--- src/rtl/iterative_divider.sv ---
// rtl/iterative_divider.sv - radix-2 restoring divider for DIV/DIVU; optional DIV_EARLY_OUT_EN skips CALC when |dividend| < |divisor|
module iterative_divider #(
    parameter int WIDTH = 32,
    parameter int CNT_W = 6
) (
    input  logic             clk,
    input  logic             resetn,
    input  logic             i_start,
    input  logic             i_signed,
    input  logic [WIDTH-1:0] i_dividend,
    input  logic [WIDTH-1:0] i_divisor,
    input  logic             i_cancel,
    output logic             o_busy,
    output logic             o_done,
    output logic [WIDTH-1:0] o_quotient,
    output logic [WIDTH-1:0] o_remainder,
    output logic             o_div_by_zero
);

    typedef enum logic [1:0] {S_IDLE, S_CALC, S_FIX, S_DONE} state_t;

    state_t             r_state;
    state_t             w_next_state;
    logic               w_load;
    logic               w_commit;

    logic [WIDTH-1:0]   r_rem;
    logic [WIDTH-1:0]   r_quo;
    logic [WIDTH-1:0]   r_div_abs;
    logic [CNT_W-1:0]   r_count;
    logic               r_signed;
    logic               r_dvd_neg;
    logic               r_dvs_neg;
    logic [WIDTH-1:0]   r_quotient;
    logic [WIDTH-1:0]   r_remainder;
    logic               r_div_by_zero;

    logic [WIDTH-1:0]   w_dvd_abs;
    logic [WIDTH-1:0]   w_dvs_abs;
    logic               w_dvs_zero;
    logic [WIDTH:0]     w_shift;
    logic [WIDTH:0]     w_trial;
    logic [WIDTH-1:0]   w_quo_fix;
    logic [WIDTH-1:0]   w_rem_fix;

    assign w_dvd_abs  = (i_signed && i_dividend[WIDTH-1]) ? -i_dividend : i_dividend;
    assign w_dvs_abs  = (i_signed && i_divisor[WIDTH-1])  ? -i_divisor  : i_divisor;
    assign w_dvs_zero = (i_divisor == '0);

`ifdef DIV_EARLY_OUT_EN
    logic w_early;
    assign w_early = !w_dvs_zero && (w_dvd_abs < w_dvs_abs);
`endif

    // The trial difference's MSB is its sign: the shifted remainder never exceeds 2*divisor-1.
    assign w_shift = {r_rem, r_quo[WIDTH-1]};
    assign w_trial = w_shift - {1'b0, r_div_abs};

    assign w_quo_fix = (r_signed && (r_dvd_neg ^ r_dvs_neg)) ? -r_quo : r_quo;
    assign w_rem_fix = (r_signed && r_dvd_neg) ? -r_rem : r_rem;

    always_ff @(posedge clk) begin
        if (!resetn) r_state <= S_IDLE;
        else         r_state <= w_next_state;
    end

    always_comb begin
        w_next_state = r_state;
        o_busy       = 1'b0;
        w_load       = 1'b0;
        w_commit     = 1'b0;
        case (r_state)
            S_IDLE: begin
                if (i_start && !i_cancel) begin
                    o_busy = 1'b1;
                    w_load = 1'b1;
                    if (w_dvs_zero) w_next_state = S_DONE;
`ifdef DIV_EARLY_OUT_EN
                    else if (w_early) w_next_state = S_FIX;
`endif
                    else w_next_state = S_CALC;
                end
            end
            S_CALC: begin
                o_busy = 1'b1;
                if (i_cancel)                      w_next_state = S_IDLE;
                else if (r_count == CNT_W'(1))     w_next_state = S_FIX;
            end
            S_FIX: begin
                o_busy = 1'b1;
                if (i_cancel) begin
                    w_next_state = S_IDLE;
                end else begin
                    w_next_state = S_DONE;
                    w_commit     = 1'b1;
                end
            end
            S_DONE: w_next_state = S_IDLE;
            default: w_next_state = S_IDLE;
        endcase
    end

    // Results land on entry to DONE so they are already valid while o_done is high.
    always_ff @(posedge clk) begin
        if (!resetn) begin
            r_rem         <= '0;
            r_quo         <= '0;
            r_div_abs     <= '0;
            r_count       <= '0;
            r_signed      <= 1'b0;
            r_dvd_neg     <= 1'b0;
            r_dvs_neg     <= 1'b0;
            r_quotient    <= '0;
            r_remainder   <= '0;
            r_div_by_zero <= 1'b0;
        end else begin
            if (w_load) begin
                r_signed  <= i_signed;
                r_dvd_neg <= i_signed & i_dividend[WIDTH-1];
                r_dvs_neg <= i_signed & i_divisor[WIDTH-1];
                r_div_abs <= w_dvs_abs;
                r_count   <= CNT_W'(WIDTH);
                r_rem     <= '0;
                r_quo     <= w_dvd_abs;
`ifdef DIV_EARLY_OUT_EN
                if (w_early) begin
                    r_rem <= w_dvd_abs;
                    r_quo <= '0;
                end
`endif
                if (w_dvs_zero) begin
                    r_quotient    <= '1;
                    r_remainder   <= i_dividend;
                    r_div_by_zero <= 1'b1;
                end
            end else if (r_state == S_CALC) begin
                r_count <= r_count - CNT_W'(1);
                if (!w_trial[WIDTH]) begin
                    r_rem <= w_trial[WIDTH-1:0];
                    r_quo <= {r_quo[WIDTH-2:0], 1'b1};
                end else begin
                    r_rem <= w_shift[WIDTH-1:0];
                    r_quo <= {r_quo[WIDTH-2:0], 1'b0};
                end
            end
            if (w_commit) begin
                r_quotient    <= w_quo_fix;
                r_remainder   <= w_rem_fix;
                r_div_by_zero <= 1'b0;
            end
        end
    end

    assign o_done        = (r_state == S_DONE);
    assign o_quotient    = r_quotient;
    assign o_remainder   = r_remainder;
    assign o_div_by_zero = r_div_by_zero;

endmodule

--- config.mk ---
export PLATFORM = ihp-sg13g2
export DESIGN_NAME = iterative_divider
export DESIGN_NICKNAME = d
export VERILOG_FILES = /design/src/rtl/iterative_divider.sv
export SDC_FILE = /design/constraint.sdc
export NUM_CORES = 1
export LEC_CHECK = 0
export BUFFER_PORTS_ARGS = -buffer_cell sg13g2_buf_2
export CAP_MARGIN = 20
export CORE_MARGIN = 20
export CORE_UTILIZATION = 50
export DETAILED_ROUTE_END_ITERATION = 8
export MAX_ROUTING_LAYER = Metal4
export PLACE_DENSITY = 0.7
export SETUP_SLACK_MARGIN = 0.4
export SYNTH_ARGS = -nofsm -noshare
export SYNTH_HDL_FRONTEND = slang
export SYNTH_SLANG_ARGS = --single-unit
--- constraint.sdc ---
create_clock -name clk -period 2.78 [get_ports clk]
set_input_delay 0.139 -clock clk [delete_from_list [all_inputs] [get_ports clk]]
set_output_delay 0.139 -clock clk [all_outputs]
set_load 0.02 [all_outputs]
--- ihp-sg13g2_excerpts/config.mk ---
# Excerpt of ihp-sg13g2/config.mk
# The design's config.mk overrides what is set with ?=.
export DONT_USE_CELLS += \
sg13g2_lgcp_1 \
sg13g2_sighold \
sg13g2_slgcp_1 \
sg13g2_dfrbp_2
export MIN_ROUTING_LAYER    ?= Metal2
export MAX_ROUTING_LAYER    ?= Metal5
--- ihp-sg13g2_excerpts/tech.lef ---
# Excerpt of ihp-sg13g2/lef/sg13g2_tech.lef
LAYER Metal1
  TYPE ROUTING ;
  DIRECTION HORIZONTAL ;
  PITCH 0.42 ;
  WIDTH 0.16 ;
END Metal1
LAYER Metal2
  TYPE ROUTING ;
  DIRECTION VERTICAL ;
  PITCH 0.48 ;
  WIDTH 0.20 ;
END Metal2
LAYER Metal3
  TYPE ROUTING ;
  DIRECTION HORIZONTAL ;
  PITCH 0.42 ;
  WIDTH 0.20 ;
END Metal3
LAYER Metal4
  TYPE ROUTING ;
  DIRECTION VERTICAL ;
  PITCH 0.48 ;
  WIDTH 0.20 ;
END Metal4
LAYER Metal5
  TYPE ROUTING ;
  DIRECTION HORIZONTAL ;
  PITCH 0.42 ;
  WIDTH 0.20 ;
END Metal5
# Excerpt of ihp-sg13g2/lef/sg13g2_stdcell.lef
SITE CoreSite
  CLASS CORE ;
  SIZE 0.48 BY 3.78 ;
END CoreSite
--- ihp-sg13g2_excerpts/setRC.tcl ---
# Excerpt of ihp-sg13g2/setRC.tcl
# Resistance in kohm and capacitance in pF, per um of wire. Final timing uses extracted values instead.
set_layer_rc -layer Metal2 -resistance 2.53519E-03 -capacitance 1.69121E-04
set_layer_rc -layer Metal3 -resistance 1.54329E-03 -capacitance 1.82832E-04
set_layer_rc -layer Metal4 -resistance 6.31424E-04 -capacitance 1.66454E-04
set_layer_rc -layer Metal5 -resistance 6.84051E-04 -capacitance 8.57431E-05
set_wire_rc -signal -resistance 2.07259E-03 -capacitance 1.73072E-04
set_wire_rc -clock -resistance 2.48603E-03 -capacitance 1.44812E-04
--- ihp-sg13g2_excerpts/cells.lib ---
/* An excerpt, not the whole library; the values are those that the flow read. Cells: for some kinds
   of gate, the type with the most instances after synthesis of the first run. It also covers part
   of the worst setup path after layout of the first run. Some of that path's arcs have their delay
   table, with only the index points near the path's slews and loads. Where several tables fit an
   arc's edges, the slowest sets its delay; tables that set no delay on this path are left out.
   Everything else is left out. */
/* ihp-sg13g2/lib/sg13g2_stdcell_typ_1p20V_25C.lib */
library (sg13g2_stdcell_typ_1p20V_25C) {
  delay_model : table_lookup;
  capacitive_load_unit (1,pf);
  leakage_power_unit : "1pW";
  time_unit : "1ns";
  voltage_unit : "1V";
  nom_temperature : 25;
  nom_voltage : 1.2;
  operating_conditions (sg13g2_stdcell_typ_1p20V_25C) {
    process : 1;
    temperature : 25;
    voltage : 1.2;
  }
  lu_table_template (TIMING_DELAY_7x7ds1) {
    variable_1 : input_net_transition;
    variable_2 : total_output_net_capacitance;
  }
  cell (sg13g2_a21oi_1) {
    area : 9.072;
    cell_leakage_power : 114.477;
    pin (Y) {
      direction : "output";
      function : "!((A1*A2)+B1)";
    }
    pin (A1) {
      direction : "input";
      capacitance : 0.00301392;
    }
    pin (A2) {
      direction : "input";
      capacitance : 0.00304949;
    }
    pin (B1) {
      direction : "input";
      capacitance : 0.00287829;
    }
  }
  cell (sg13g2_a21oi_2) {
    area : 14.5152;
    pin (Y) {
      direction : "output";
      function : "!((A1*A2)+B1)";
      timing () {
        related_pin : "A2";
        timing_sense : negative_unate;
        timing_type : combinational;
        cell_fall (TIMING_DELAY_7x7ds1) {
          index_1 ("0.0186, 0.0966");
          index_2 ("0.001, 0.0468");
          values ( \
            "0.0407251, 0.137925", \
            "0.0687005, 0.175312" \
          );
        }
      }
    }
    pin (A1) {
      direction : "input";
      capacitance : 0.00581304;
    }
    pin (A2) {
      direction : "input";
      capacitance : 0.00608028;
    }
    pin (B1) {
      direction : "input";
      capacitance : 0.00564011;
    }
  }
  cell (sg13g2_dfrbpq_1) {
    area : 48.9888;
    cell_leakage_power : 510.516;
    pin (Q) {
      direction : "output";
      function : "IQ";
    }
    pin (CLK) {
      direction : "input";
      capacitance : 0.00276968;
    }
    pin (D) {
      direction : "input";
      capacitance : 0.00141962;
    }
    pin (RESET_B) {
      direction : "input";
      capacitance : 0.00508666;
    }
    ff (IQ,IQN) {
      clear : "RESET_B'";
      clocked_on : "CLK";
      next_state : "D";
    }
  }
  cell (sg13g2_nor2_1) {
    area : 7.2576;
    cell_leakage_power : 82.9235;
    pin (Y) {
      direction : "output";
      function : "!(A+B)";
    }
    pin (A) {
      direction : "input";
      capacitance : 0.00304068;
    }
    pin (B) {
      direction : "input";
      capacitance : 0.00291906;
    }
  }
  cell (sg13g2_nor4_2) {
    area : 21.7728;
    pin (Y) {
      direction : "output";
      function : "!(A+B+C+D)";
      timing () {
        related_pin : "B";
        timing_sense : negative_unate;
        timing_type : combinational;
        cell_rise (TIMING_DELAY_7x7ds1) {
          index_1 ("0.0186, 0.0966");
          index_2 ("0.001, 0.0468");
          values ( \
            "0.106402, 0.381209", \
            "0.131772, 0.407908" \
          );
        }
      }
    }
    pin (A) {
      direction : "input";
      capacitance : 0.00575888;
    }
    pin (B) {
      direction : "input";
      capacitance : 0.00571716;
    }
    pin (C) {
      direction : "input";
      capacitance : 0.00567206;
    }
    pin (D) {
      direction : "input";
      capacitance : 0.00553397;
    }
  }
  cell (sg13g2_o21ai_1) {
    area : 9.072;
    cell_leakage_power : 126.64;
    pin (Y) {
      direction : "output";
      function : "!((A1+A2)*B1)";
    }
    pin (A1) {
      direction : "input";
      capacitance : 0.00337155;
    }
    pin (A2) {
      direction : "input";
      capacitance : 0.0033406;
    }
    pin (B1) {
      direction : "input";
      capacitance : 0.00320963;
    }
  }
  cell (sg13g2_or4_1) {
    area : 14.5152;
    pin (X) {
      direction : "output";
      function : "(A+B+C+D)";
      timing () {
        related_pin : "C";
        timing_sense : positive_unate;
        timing_type : combinational;
        cell_rise (TIMING_DELAY_7x7ds1) {
          index_1 ("0.174, 0.3294");
          index_2 ("0.001, 0.0234, 0.039");
          values ( \
            "0.128953, 0.197958, 0.241579", \
            "0.166645, 0.238558, 0.282223" \
          );
        }
      }
    }
    pin (A) {
      direction : "input";
      capacitance : 0.00258785;
    }
    pin (B) {
      direction : "input";
      capacitance : 0.00249715;
    }
    pin (C) {
      direction : "input";
      capacitance : 0.00246439;
    }
    pin (D) {
      direction : "input";
      capacitance : 0.00238229;
    }
  }
  cell (sg13g2_xnor2_1) {
    area : 14.5152;
    cell_leakage_power : 194.767;
    pin (Y) {
      direction : "output";
      function : "!(A^B)";
      timing () {
        related_pin : "B";
        timing_sense : positive_unate;
        timing_type : combinational;
        when : "A";
        cell_fall (TIMING_DELAY_7x7ds1) {
          index_1 ("0.0186, 0.0966");
          index_2 ("0.001, 0.0234");
          values ( \
            "0.0719399, 0.16319", \
            "0.103958, 0.197621" \
          );
        }
      }
    }
    pin (A) {
      direction : "input";
      capacitance : 0.00562179;
    }
    pin (B) {
      direction : "input";
      capacitance : 0.00508831;
    }
  }
}
== Word level (Yosys, flattened, before mapping) ==
Cells that the tools add are included.

* Register bits: 172
* Bits of input ports: 69
* Output and inout bits: 67
* Logic and storage cells: 72

* Add/sub/neg operators: 6
* Eq/ne operators: 6
* Multiplexer cells: 27
* Bitwise gates (word level): 4
* Reduce and logical (&&, ||, !) cells: 17

{| class="wikitable"
|+ Operator list
! kind !! count
|-
| $mux 32 || 13
|-
| $neg 32->32 || 4
|-
| $sub 33x32->33 || 1
|-
| $logic_not 32->1 || 1
|-
| $mux 6 || 2
|-
| $mux 2 || 5
|-
| $pmux 2 s4 || 1
|-
| $eq 6x1->1 const B || 1
|-
| $reduce_and 2->1 || 3
|-
| $reduce_bool 2->1 || 3
|-
| $reduce_or 2->1 || 3
|-
| $sub 6x1->6 const B || 1
|-
| $logic_and 1x1->1 || 5
|-
| $mux 1 || 5
|-
| $eq 2x2->1 const B || 2
|-
| $ne 3x3->1 const B || 1
|-
| $and 1x1->1 || 2
|-
| $eq 2x1->1 const B || 1
|-
| $logic_not 2->1 || 1
|-
| $ne 2x2->1 const B || 1
|-
| $pmux 1 s2 || 1
|-
| $logic_not 1->1 || 1
|-
| $not 1->1 || 1
|-
| $xor 1x1->1 || 1
|}

== Depth between registers and ports, before layout ==
Gate-level depths: netlist of the first run.

* Depth in word-level cells: 6
* Gate-level depth with buffers: 17
* Depth with buffers taken out: 13

== Least setup slack after synthesis of the first run ==
Ideal clock, no wire load.

* Path kind: reg2reg
* From: register r_rem[1]
* To: register r_rem[27]
* Library setup time: 124 ps
* Arrival time: 2146 ps
* Required time: 2656 ps
* Slack: 510 ps
* Cell stages (with the launch flop): 17
* Buffers on the path: 3
* Period minus slack after synthesis: 2270 ps
* Cells stage by stage: dfrbpq_1 buf_8 inv_1 a221oi_1 nor2_1 nor4_2 or4_1 nand4_1 buf_4 a221oi_1 buf_2 a21o_1 a221oi_1 nor3_2 mux2_1 xnor2_1 a21oi_1

* Cells in the longest elaborated chain, start to end: 2

{| class="wikitable"
|+ Ends and longest elaborated chain
! what !! RTL line !! text
|-
| start: declaration || 27 || <nowiki>logic [WIDTH-1:0] r_rem;</nowiki>
|-
| start signal: assignment || 139 || <nowiki>r_rem <= w_trial[WIDTH-1:0];</nowiki>
|-
| start signal: assignment || 142 || <nowiki>r_rem <= w_shift[WIDTH-1:0];</nowiki>
|-
| $sub 33x32->33 || 57 || <nowiki>assign w_trial = w_shift - {1'b0, r_div_abs};</nowiki>
|-
| $mux 32 || 138 || <nowiki>if (!w_trial[WIDTH]) begin</nowiki>
|}

Every way passes these cells.
A chain may end at the register's enable or synchronous reset.

== Worst setup path in the final report of the first run ==
* From: register r_div_abs[1]
* To: register r_rem[26]

* Cells in the longest elaborated chain, start to end: 2

{| class="wikitable"
|+ Ends and longest elaborated chain
! what !! RTL line !! text
|-
| start: declaration || 29 || <nowiki>logic [WIDTH-1:0] r_div_abs;</nowiki>
|-
| start signal: assignment || 121 || <nowiki>r_div_abs <= w_dvs_abs;</nowiki>
|-
| $sub 33x32->33 || 57 ||
|-
| $mux 32 || 138 ||
|}

Every way passes these cells.

== The excerpt's cells in the synthesized netlist of the first run ==
{| class="wikitable"
|+ Instances and area
! cell !! count !! area (um^2)
|-
| nor2_1 || 253 || 1836.2
|-
| dfrbpq_1 || 172 || 8426.1
|-
| a21oi_1 || 160 || 1451.5
|-
| o21ai_1 || 154 || 1397.1
|-
| xnor2_1 || 134 || 1945.0
|-
| nor4_2 || 9 || 196.0
|-
| or4_1 || 4 || 58.1
|-
| a21oi_2 || 3 || 43.5
|-
| other types (28) || 732 || 6775.5
|-
| total || 1621 || 22129.0
|}

== Slew, load and delay along the final worst setup path of the first run ==
With extracted wires. A load is pins plus wire; the timer also models wire resistance, so a delay can differ from the table's value at that load.

* Path kind: reg2reg
* Clock arrival at the launching flip-flop: 0.3678 ns

{| class="wikitable"
|+ Arcs
! cell !! arc !! edge in and out !! wire delay to the input (ns) !! slew at the input (ns) !! fanout !! load capacitance (pF) !! arc delay (ns)
|-
| dfrbpq_2 || CLK -> Q || rise -> fall || 0.0000 || 0.0242 || 4 || 0.0179 || 0.1923
|-
| nand2b_2 || A_N -> Y || fall -> fall || 0.0004 || 0.0402 || 2 || 0.0070 || 0.1084
|-
| a221oi_1 || B2 -> Y || fall -> rise || 0.0000 || 0.0410 || 1 || 0.0040 || 0.1421
|-
| buf_2 || A -> X || rise -> rise || 0.0000 || 0.1182 || 4 || 0.0194 || 0.1289
|-
| a21oi_2 || A2 -> Y || rise -> fall || 0.0001 || 0.0522 || 4 || 0.0174 || 0.0888
|-
| nor4_2 || B -> Y || fall -> rise || 0.0002 || 0.0698 || 3 || 0.0166 || 0.2169
|-
| or4_1 || C -> X || rise -> rise || 0.0004 || 0.1981 || 2 || 0.0111 || 0.1660
|-
| nand4_1 || D -> Y || rise -> fall || 0.0001 || 0.0579 || 2 || 0.0123 || 0.1864
|-
| a221oi_1 || A2 -> Y || fall -> rise || 0.0002 || 0.1694 || 1 || 0.0034 || 0.1904
|-
| buf_2 || A -> X || rise -> rise || 0.0000 || 0.1172 || 2 || 0.0096 || 0.1133
|-
| buf_1 || A -> X || rise -> rise || 0.0001 || 0.0346 || 3 || 0.0163 || 0.1014
|-
| nand2_2 || B -> Y || rise -> fall || 0.0001 || 0.0742 || 3 || 0.0134 || 0.0800
|-
| a221oi_1 || A1 -> Y || fall -> rise || 0.0002 || 0.0806 || 1 || 0.0055 || 0.1701
|-
| nor4_1 || D -> Y || rise -> fall || 0.0000 || 0.1367 || 1 || 0.0104 || 0.0933
|-
| mux2_1 || S -> X || fall -> fall || 0.0002 || 0.0722 || 1 || 0.0073 || 0.1477
|-
| xnor2_1 || B -> Y || fall -> fall || 0.0001 || 0.0462 || 1 || 0.0041 || 0.0961
|-
| a21oi_1 || A2 -> Y || fall -> rise || 0.0000 || 0.0552 || 1 || 0.0020 || 0.0739
|}

* Arrival time: 2.6660 ns
* Required time: 3.0319 ns
* Slack: 0.3659 ns

==> metrics.yaml, run 1 <==
grt-ovfl-total: 0
period_share_pct: 86.8
fin_total_pwr_w: 0.00759
maxSlewViolCount: 0
placed_cell_area_sq_mm: 0.0245
timing.fmax_ghz: 0.414
drive_above_1_share_pct: 12.9
criticalPathCategory: "flip-flop to flip-flop"
drt_wl_total_um: 50400
antennaDiodeCount: 0
die_area_sq_mm: 0.0627
initial_utilization_pct: 51.7
seqPwrFrac_pct: 47.5
synth-compound-area-share_pct: 16.4
clock_sinks: 172
avgSynthCellArea_sq_um: 13.7
vdd_drop_max_v: 0.00727
ff2ff_setup_slack_ns: 0.37
synth_top_area_cell: "dfrbpq_1"
rr_worst_depth: 16
min_period_ns: 2.41
seq_area_frac_synth_pct: 38.1
setup_viol: 0
place_hpwl_um: 39100
final_nets: 2127
cts_tree: "built"
final_cell_area_sq_mm: 0.0274
min_from: "i_dividend[19]"
timing.setup.tns_ns: 0
grt_pass1_wl_um: 77900
cpMostUsedCell: "a221oi_1"
hold_viol: 0
synthTopCellsByCount: "253 x nor2_1, 172 x dfrbpq_1, 160 x a21oi_1, 154 x o21ai_1, 134 x xnor2_1"
critPathSlowestCell: "nor4_2"
synth-simple-area-share_pct: 26.0
grt_use_total_pct: 14.4
wl_per_cell_um: 24.4
die_width_um: 250
path_buf_inv: 3
clk_latency_ns: 0.37
gp_congestion: 0.640
drv_cap: 0
areaGrowthSynthToFinish_pct: 23.9
yosysMostFrequentCell: "nor2_1"
synthesis.area_sq_mm: 0.0221
crit_arrival_ns: 2.67
grt_pass1_vias: 11910
power_density_mw_per_mm2: 277
slowest_delay_ns: 0.22
die_y_um: 250
synth_cells: 1621
clk_pin_slew_ns: 0.03
min_path_cells: 3
utilization_pct: 64.1
timing.hold.ws_ns: 0.0183
cp-start-kind: "flip-flop"
viasPerCell: 5.78
drtPass1Iterations: 5
port_buffers: 135
clock_skew_ns: 0.00687
drt_iter0_markers: 637
h-tree-depth: 5
yosys_warnings: 1
end_kind: "flip-flop"
rsz0062_at_grt: "true"
r2r-start: "r_div_abs[1]"
path_delay_family: "simple AND/OR/NAND/NOR gates"
power.internal_w: 0.00590
p_leak_nw: 1100
worstMarginPinSlew_ns: 0.499
fanout_violations: 1
rr_endpoint: "r_rem[26]"
row_count: 54
boundaryPins: 136
clk_path_buf_depth: 3
path_max_fanout: 4
grt_max_degree: 17
hold_path_end: "o_remainder[19]"
synthMuxAreaShare_pct: 0.246
ant_nets: 0
dr_total_vias: 11961
status: "complete, but fails checks"
fill_cells: 2298
yosysUniqueCellTypes: 36
antenna_found_initial: 0
cts-root-buf: "buf_8"
synth_seq_cells: 172
relSlewSlack_pct: 80.1
cts_buffers: 49
worstPathCellList: "nand2b_2 > a221oi_1 > buf_2 > a21oi_2 > nor4_2 > or4_1 > nand4_1 > a221oi_1 > buf_2 > buf_1 > nand2_2 > a221oi_1 > nor4_1 > mux2_1 > xnor2_1 > a21oi_1"
tap_cells: 0
net-switching-power_w: 0.00169
synth-xor-area-share_pct: 12.4
drc: 0
fp.coreArea_sq_mm: 0.0428
switching_share_pct: 22.3
clockPowerShare_pct: 34.0
hold_class: "primary input to flip-flop"
violations: "fanout limit"
crit_required_ns: 3.03
synth_top_flop_cell: "dfrbpq_1"
synth_comb_area_leader: "simple AND/OR/NAND/NOR gates"
ys_top_cells_by_area: "dfrbpq_1 38%, xnor2_1 8.8%, nor2_1 8.3%"
synth_top_area_share_pct: 38.1
p_comb_share_pct: 18.5
## sequential cells by signal, indices dropped and copies added, names as in the netlist
register and count:
r_state 2, r_dvs_neg 1, r_quo 32, r_rem 32, o_quotient 32, o_remainder 32, r_dvd_neg 1, r_div_abs 32
r_signed 1, o_div_by_zero 1, r_count 6
## logic make-up (layout without fill, tap and decap cells)
kind of cell	count (synthesis)	in the layout
AOI/OAI and AO/OA	378	378
xor gates and xnor gates	189	189
and+or+nand+nor	673	673
buffers and inverters	205	481
other	1	172
muxes	3	3
DFF	172	172
## worst max-delay path by stage
stage | startpoint | endpoint | slack, ns | depth (start not counted)
finish | r_div_abs[1] | r_rem[26] | 0.37 | 16
global route | r_div_abs[0] | r_rem[26] | 0.23 | 16
CTS | r_rem[0] | o_remainder[31] | 0.40 | 14
detailed placement | i_divisor[0] | o_quotient[6] | 0.13 | 14
global placement | i_divisor[0] | o_remainder[8] | 0.20 | 15
floorplan | r_rem[1] | r_rem[27] | 0.51 | 16
## worst register-to-register path, stage by stage, from the launching register on
cell	delay, ns
dfrbpq_2	0.19
nand2b_2	0.11
a221oi_1	0.14
buf_2	0.13
a21oi_2	0.09
nor4_2	0.22
or4_1	0.17
nand4_1	0.19
a221oi_1	0.19
buf_2	0.11
buf_1	0.10
nand2_2	0.08
a221oi_1	0.17
nor4_1	0.09
mux2_1	0.15
xnor2_1	0.10
a21oi_1	0.07
## power by group through the flow
stage	Sequential, W	Clock (W)	Combinational, W
2_1_floorplan	0.00359	0	0.000883
3_3_place_gp	0.00363	0	0.00113
3_5_place_dp	0.00363	0	0.00116
4_1_cts	0.00360	0.00260	0.00122
5_1_grt	0.00362	0.00272	0.00154
6_report	0.00361	0.00258	0.00141
## metrics by stage
step	std cells	worst slack, ns
floorplan	1792	0.510
global placement	1924	0.199
detailed placement	1925	0.133
CTS	2030	0.400
global route	2068	0.228
finish	2068	0.366
## cell type report
cell class	instances	area, sq um	area share, %
Timing Repair Buffer	360	3500	12.8
Inverter	60	332	1.21
Clock inverter	12	65.3	0.238
Tie cell	172	1250	4.55
Sequential cell	172	8440	30.8
Clock buffer	49	1500	5.48
Multi-Input combinational cell	1243	12300	45.0
## metal layers
| metal | routed length, um | track usage (%) | vias up |
|---|---|---|---|
| Metal5 | 0 | - | - |
| Metal4 | 2170 | 0.168 | 0 |
| Metal3 | 20900 | 15.7 | 334 |
| Metal2 | 27300 | 27.1 | 5362 |
| Metal1 | - | - | 6265 |
## repair_timing
item                       4_1_cts  5_1_grt
hold buffers                    35        0
pin swaps                        9       44
setup buffers                    9       38
setup endpoints to repair       34       84
hold endpoints to repair        36        0
gates resized for setup         11       54
## layout by cell type (no fill, tap or decap), types with 55 or more instances in the layout
cell / synthesis / final
xor2_1: 55 / 55
a21oi_1: 160 / 156
buf_2: 13 / 147
nand2_1: 127 / 125
inv_1: 60 / 69
o21ai_1: 154 / 154
nor2_1: 253 / 247
tiehi: 1 / 172
xnor2_1: 134 / 134
nor3_1: 85 / 82
dfrbpq_1: 172 / 162
buf_1: 123 / 164
No activity file was read; power rests on OpenSTA's default activity.
==> run 2, diff against run 1 <==
- CORE_ASPECT_RATIO: unset -> 0.7
- GPL_TIMING_DRIVEN: unset -> 0
- RECOVER_POWER: unset -> 100
==> metrics.yaml, run 2 (synthesis gave the netlist of run 1 again) <==
status: "complete, but fails checks"
violations: "fanout limit"
clk_path_buf_depth: 3
die_width_um: 291
slowest_delay_ns: 0.19
drtPass1Iterations: 5
final_cells: 2231
cp-start-kind: "flip-flop"
die_area_sq_mm: 0.0630
drc: 0
drive_above_1_share_pct: 11.9
row_count: 45
cts_tree: "built"
fanout_violations: 1
final_common_cell: "buf_1"
antennaDiodeCount: 0
fin_total_pwr_w: 0.00793
relSlewSlack_pct: 81.6
hold_viol: 0
cts-root-buf: "buf_8"
drv_cap: 0
worstMarginPinSlew_ns: 0.462
ff2ff_setup_slack_ns: 0.03
utilization_pct: 67.9
fill_cells: 2220
fp.coreArea_sq_mm: 0.0427
grt_pass1_vias: 13173
areaGrowthSynthToFinish_pct: 31.0
maxSlewViolCount: 0
placed_cells: 2010
wl_per_cell_um: 28.9
layout_common_cells: "350 x buf_1, 228 x nor2_1, 172 x tiehi"
rr_endpoint: "r_rem[5]"
end_kind: "flip-flop"
cpMostUsedCell: "buf_2"
die_y_um: 216
clock_sinks: 172
vdd_drop_max_v: 0.00849
viasPerCell: 5.94
cp-endpoint: "r_rem[5]"
path_max_fanout: 3
gp_congestion: 0.688
clk_pin_slew_ns: 0.03
hold_class: "primary input to flip-flop"
ant_nets: 0
grt_use_total_pct: 17.9
critPathSlowestCell: "dfrbpq_1"
clock_skew_ns: 0.00986
boundaryPins: 136
cts_buffers: 49
clk_latency_ns: 0.38
grt_pass1_wl_um: 94700
min_period_ns: 2.75
crit_required_ns: 3.03
grt-ovfl-total: 0
period_share_pct: 99.0
initial_utilization_pct: 51.8
power_density_mw_per_mm2: 274
antenna_found_initial: 0
rsz0062_at_grt: "true"
crit_arrival_ns: 3.00
dr_total_vias: 13260
tap_cells: 0
criticalPathCategory: "flip-flop to flip-flop"
rr_worst_depth: 30
setup_viol: 0
drt_wl_total_um: 64400
crit_start: "r_rem[0]"
h-tree-depth: 5
place_hpwl_um: 49900
drt_iter0_markers: 882
final_nets: 2290
r2r-start: "r_rem[0]"
p_leak_nw: 1020
grt_max_degree: 17
port_buffers: 132
timing.fmax_ghz: 0.363
timing.hold.ws_ns: 0.0164
[run 2: cell count changes in the layout (fill, tap and decap cells not counted), sizes merged]
cell,change
buf,+169
dlygate4sd2,-2
dlygate4sd3,-4
[run 2: area by class of cell]
cell class              instances  area, sq um  area share [%]
multi-input cells            1243        12400            42.8
tie cells                     172         1250            4.31
repair buffers                378         3630            12.5
clock inverters                12         65.3           0.225
plain buffers                 145         1370            4.74
clock buffers                  49         1500            5.19
flip-flops and latches        172         8430            29.1
inverters                      60          334            1.15
[run 2: stage by stage]
step / TNS (ns) / setup slack [ns] / cell area [sq um]
after global placement: -3.82 / -0.164 / 24600
after floorplan: 0 / 0.510 / 23400
after detailed placement: -25.25 / -0.556 / 25200
final: 0 / 0.0264 / 29000
after global routing: -0.266 / -0.107 / 29000
after CTS: 0 / 0.298 / 28300
[run 2: worst max-delay path, delay by kind of cell (launching register included)]
| family | cells | cell delay [ns] |
|---|---|---|
| buffers and inverters | 21 | 1.58 |
| AOI/OAI and AO/OA | 4 | 0.49 |
| xor gates and xnor gates | 2 | 0.21 |
| DFF | 1 | 0.19 |
| and+or+nand+nor | 3 | 0.17 |
[run 2: worst min path at each step]
| stage | start | end | slack [ns] | cells after the start |
|---|---|---|---|---|
| 6_report | i_divisor[16] | r_div_abs[16] | 0.02 | 4 |
| 5_1_grt | i_divisor[12] | r_div_abs[12] | 0.007 | 4 |
| 4_1_cts | i_divisor[19] | r_div_abs[19] | 0.0009 | 4 |
| 3_5_place_dp | r_count[2] | r_count[2] | 0.29 | 2 |
| 3_3_place_gp | r_count[2] | r_count[2] | 0.29 | 2 |
| 2_1_floorplan | i_divisor[31] | r_div_abs[31] | 0.24 | 2 |
[run 2: layer usage]
layer   part of all wire, %  track usage, %  wire length [um]
Metal2                   45            28.2             28700
Metal3                   49            23.6             31600
Metal4                  6.3           0.385              4070
Metal5                    0               -                 0
[run 2: repair_timing]
item / 4_1_cts / 5_1_grt
endpoints found under the hold margin: 27 / 1
pin swaps: 36 / 63
endpoints found under the setup margin: 94 / 83
hold buffers: 28 / 1
gates resized for setup: 72 / 108
setup buffers: 91 / 40
[run 2: report_power, final]
| group | switching [W] | total (W) | internal [W] |
|---|---|---|---|
| clock network | 0.000871 | 0.00259 | 0.00172 |
| registers | 0.0000587 | 0.00356 | 0.00351 |
| logic | 0.000941 | 0.00177 | 0.000833 |
==> run 3, diff against run 2 <==
- PLACE_DENSITY: 0.7 -> 0.73
- clock period: 2.78 -> 2.25 ns (I/O delays scaled with it)
==> metrics.yaml, run 3 (synthesis gave the netlist of run 1 again) <==
drt_wl_total_um: 77900
final_cells: 2403
cp-start-kind: "primary input"
cpMostUsedCell: "buf_1"
hold_viol: 0
cts-root-buf: "buf_8"
h-tree-depth: 5
final_nets: 2462
rsz0062_at_grt: "true"
die_area_sq_mm: 0.0630
dr_total_vias: 15217
drt_iter0_markers: 1286
path_delay_family: "buffers and inverters"
crit_arrival_ns: 3.15
relSlewSlack_pct: 83.7
drv_cap: 0
drc: 0
viasPerCell: 6.33
clk_path_buf_depth: 3
areaGrowthSynthToFinish_pct: 48.5
wl_per_cell_um: 32.4
place_hpwl_um: 51500
cts_buffers: 49
p_leak_nw: 917
fanout_violations: 1
min_path_cells: 4
ant_nets: 0
power_density_mw_per_mm2: 309
die_width_um: 291
path_max_fanout: 3
fill_cells: 1726
row_count: 45
utilization_pct: 76.9
final_common_cell: "buf_1"
timing.fmax_ghz: 0.346
clock_skew_ns: 0.00928
antennaDiodeCount: 0
criticalPathCategory: "primary input to flip-flop"
boundaryPins: 136
drtPass1Iterations: 5
hold_class: "primary input to flip-flop"
end_kind: "flip-flop"
vdd_drop_max_v: 0.00712
path_buf_inv: 23
placed_cells: 2010
slowest_delay_ns: 0.19
grt_max_degree: 17
timing.setup.tns_ns: -29.16
port_buffers: 132
setup_viol: 123
drive_above_1_share_pct: 20.5
crit_required_ns: 2.50
gp_congestion: 0.716
initial_utilization_pct: 51.8
grt-ovfl-total: 0
antenna_found_initial: 0
grt_pass1_vias: 14243
layout_common_cells: "430 x buf_1, 172 x tiehi, 170 x nor2_1"
violations: "fanout limit, setup timing"
min_period_ns: 2.89
critPathSlowestCell: "nor4_2"
fp.coreArea_sq_mm: 0.0427
worst-path-stages: 32
tap_cells: 0
period_share_pct: 129
cts_tree: "built"
grt_pass1_wl_um: 108000
regArea_sq_mm: 0.00843
fin_ws_ns: -0.642
rr_worst_depth: 29
grt_use_total_pct: 20.5
clock_sinks: 172
maxSlewViolCount: 0
clk_pin_slew_ns: 0.03
post-place-ws_ns: -1.18
clk_latency_ns: 0.38
worstMarginPinSlew_ns: 0.410
multi_input_area_sq_mm: 0.0132
status: "complete, but fails checks"
die_y_um: 216
run 3: per-layer routing:
metal / GRT usage, % / routed length (um) / up-vias
Metal2: 32.5 / 33500 / 7095
Metal3: 26.1 / 36500 / 1178
Metal5: - / 0 / -
Metal4: 1.42 / 7950 / 0
Metal1: - / - / 6944
run 3: power breakdown:
part / internal (W) / switching, W
logic: 0.00116 / 0.00134
clock network: 0.00213 / 0.00112
registers: 0.00433 / 0.0000788
run 3: metrics by stage:
step,hold slack (ns),cell area (sq um),total power [W]
after detailed placement,0.290,25700,0.00603
after CTS,0.00170,31500,0.00975
final,0.00814,32900,0.0102
after global placement,0.288,25100,0.00592
after global routing,0.00902,32900,0.0104
after floorplan,0.213,23900,0.00554
run 3: worst register-to-register path: cells and delay by family, from the launching register on:
family | cells | stage delay, ns
AO/OA/AOI/OAI | 3 | 0.38
buffers and inverters | 18 | 1.34
flip-flops | 1 | 0.19
AND/OR/NAND/NOR | 6 | 0.52
XOR/XNOR | 2 | 0.23
run 3: layout make-up:
class / count / share of cell area (%)
Inverter: 60 / 1.02
Buffer: 145 / 5.25
Timing Repair Buffer: 550 / 19.3
Clock inverter: 12 / 0.199
Clock buffer: 49 / 4.58
Multi-Input combinational cell: 1243 / 40.2
Tie cell: 172 / 3.80
Sequential cell: 172 / 25.7
run 3: path summary, 6_finish.rpt:
kind                         from         endpoint  slack, ns
setup / recovery     i_divisor[2]    r_div_abs[15]      -0.64
hold / removal      i_divisor[28]    r_div_abs[28]      0.008
setup reg to reg         r_rem[3]        r_rem[18]      -0.55
hold reg to reg   o_remainder[10]  o_remainder[10]       0.30
run 3: repair_timing:
action                                  CTS  global route
endpoints found under the setup margin  144           144
cloned                                    0             0
pin swaps                               120           114
resized for setup                       240           173
hold buffers                             45             0
setup buffers                           221            66
hold endpoints to repair                 56             0
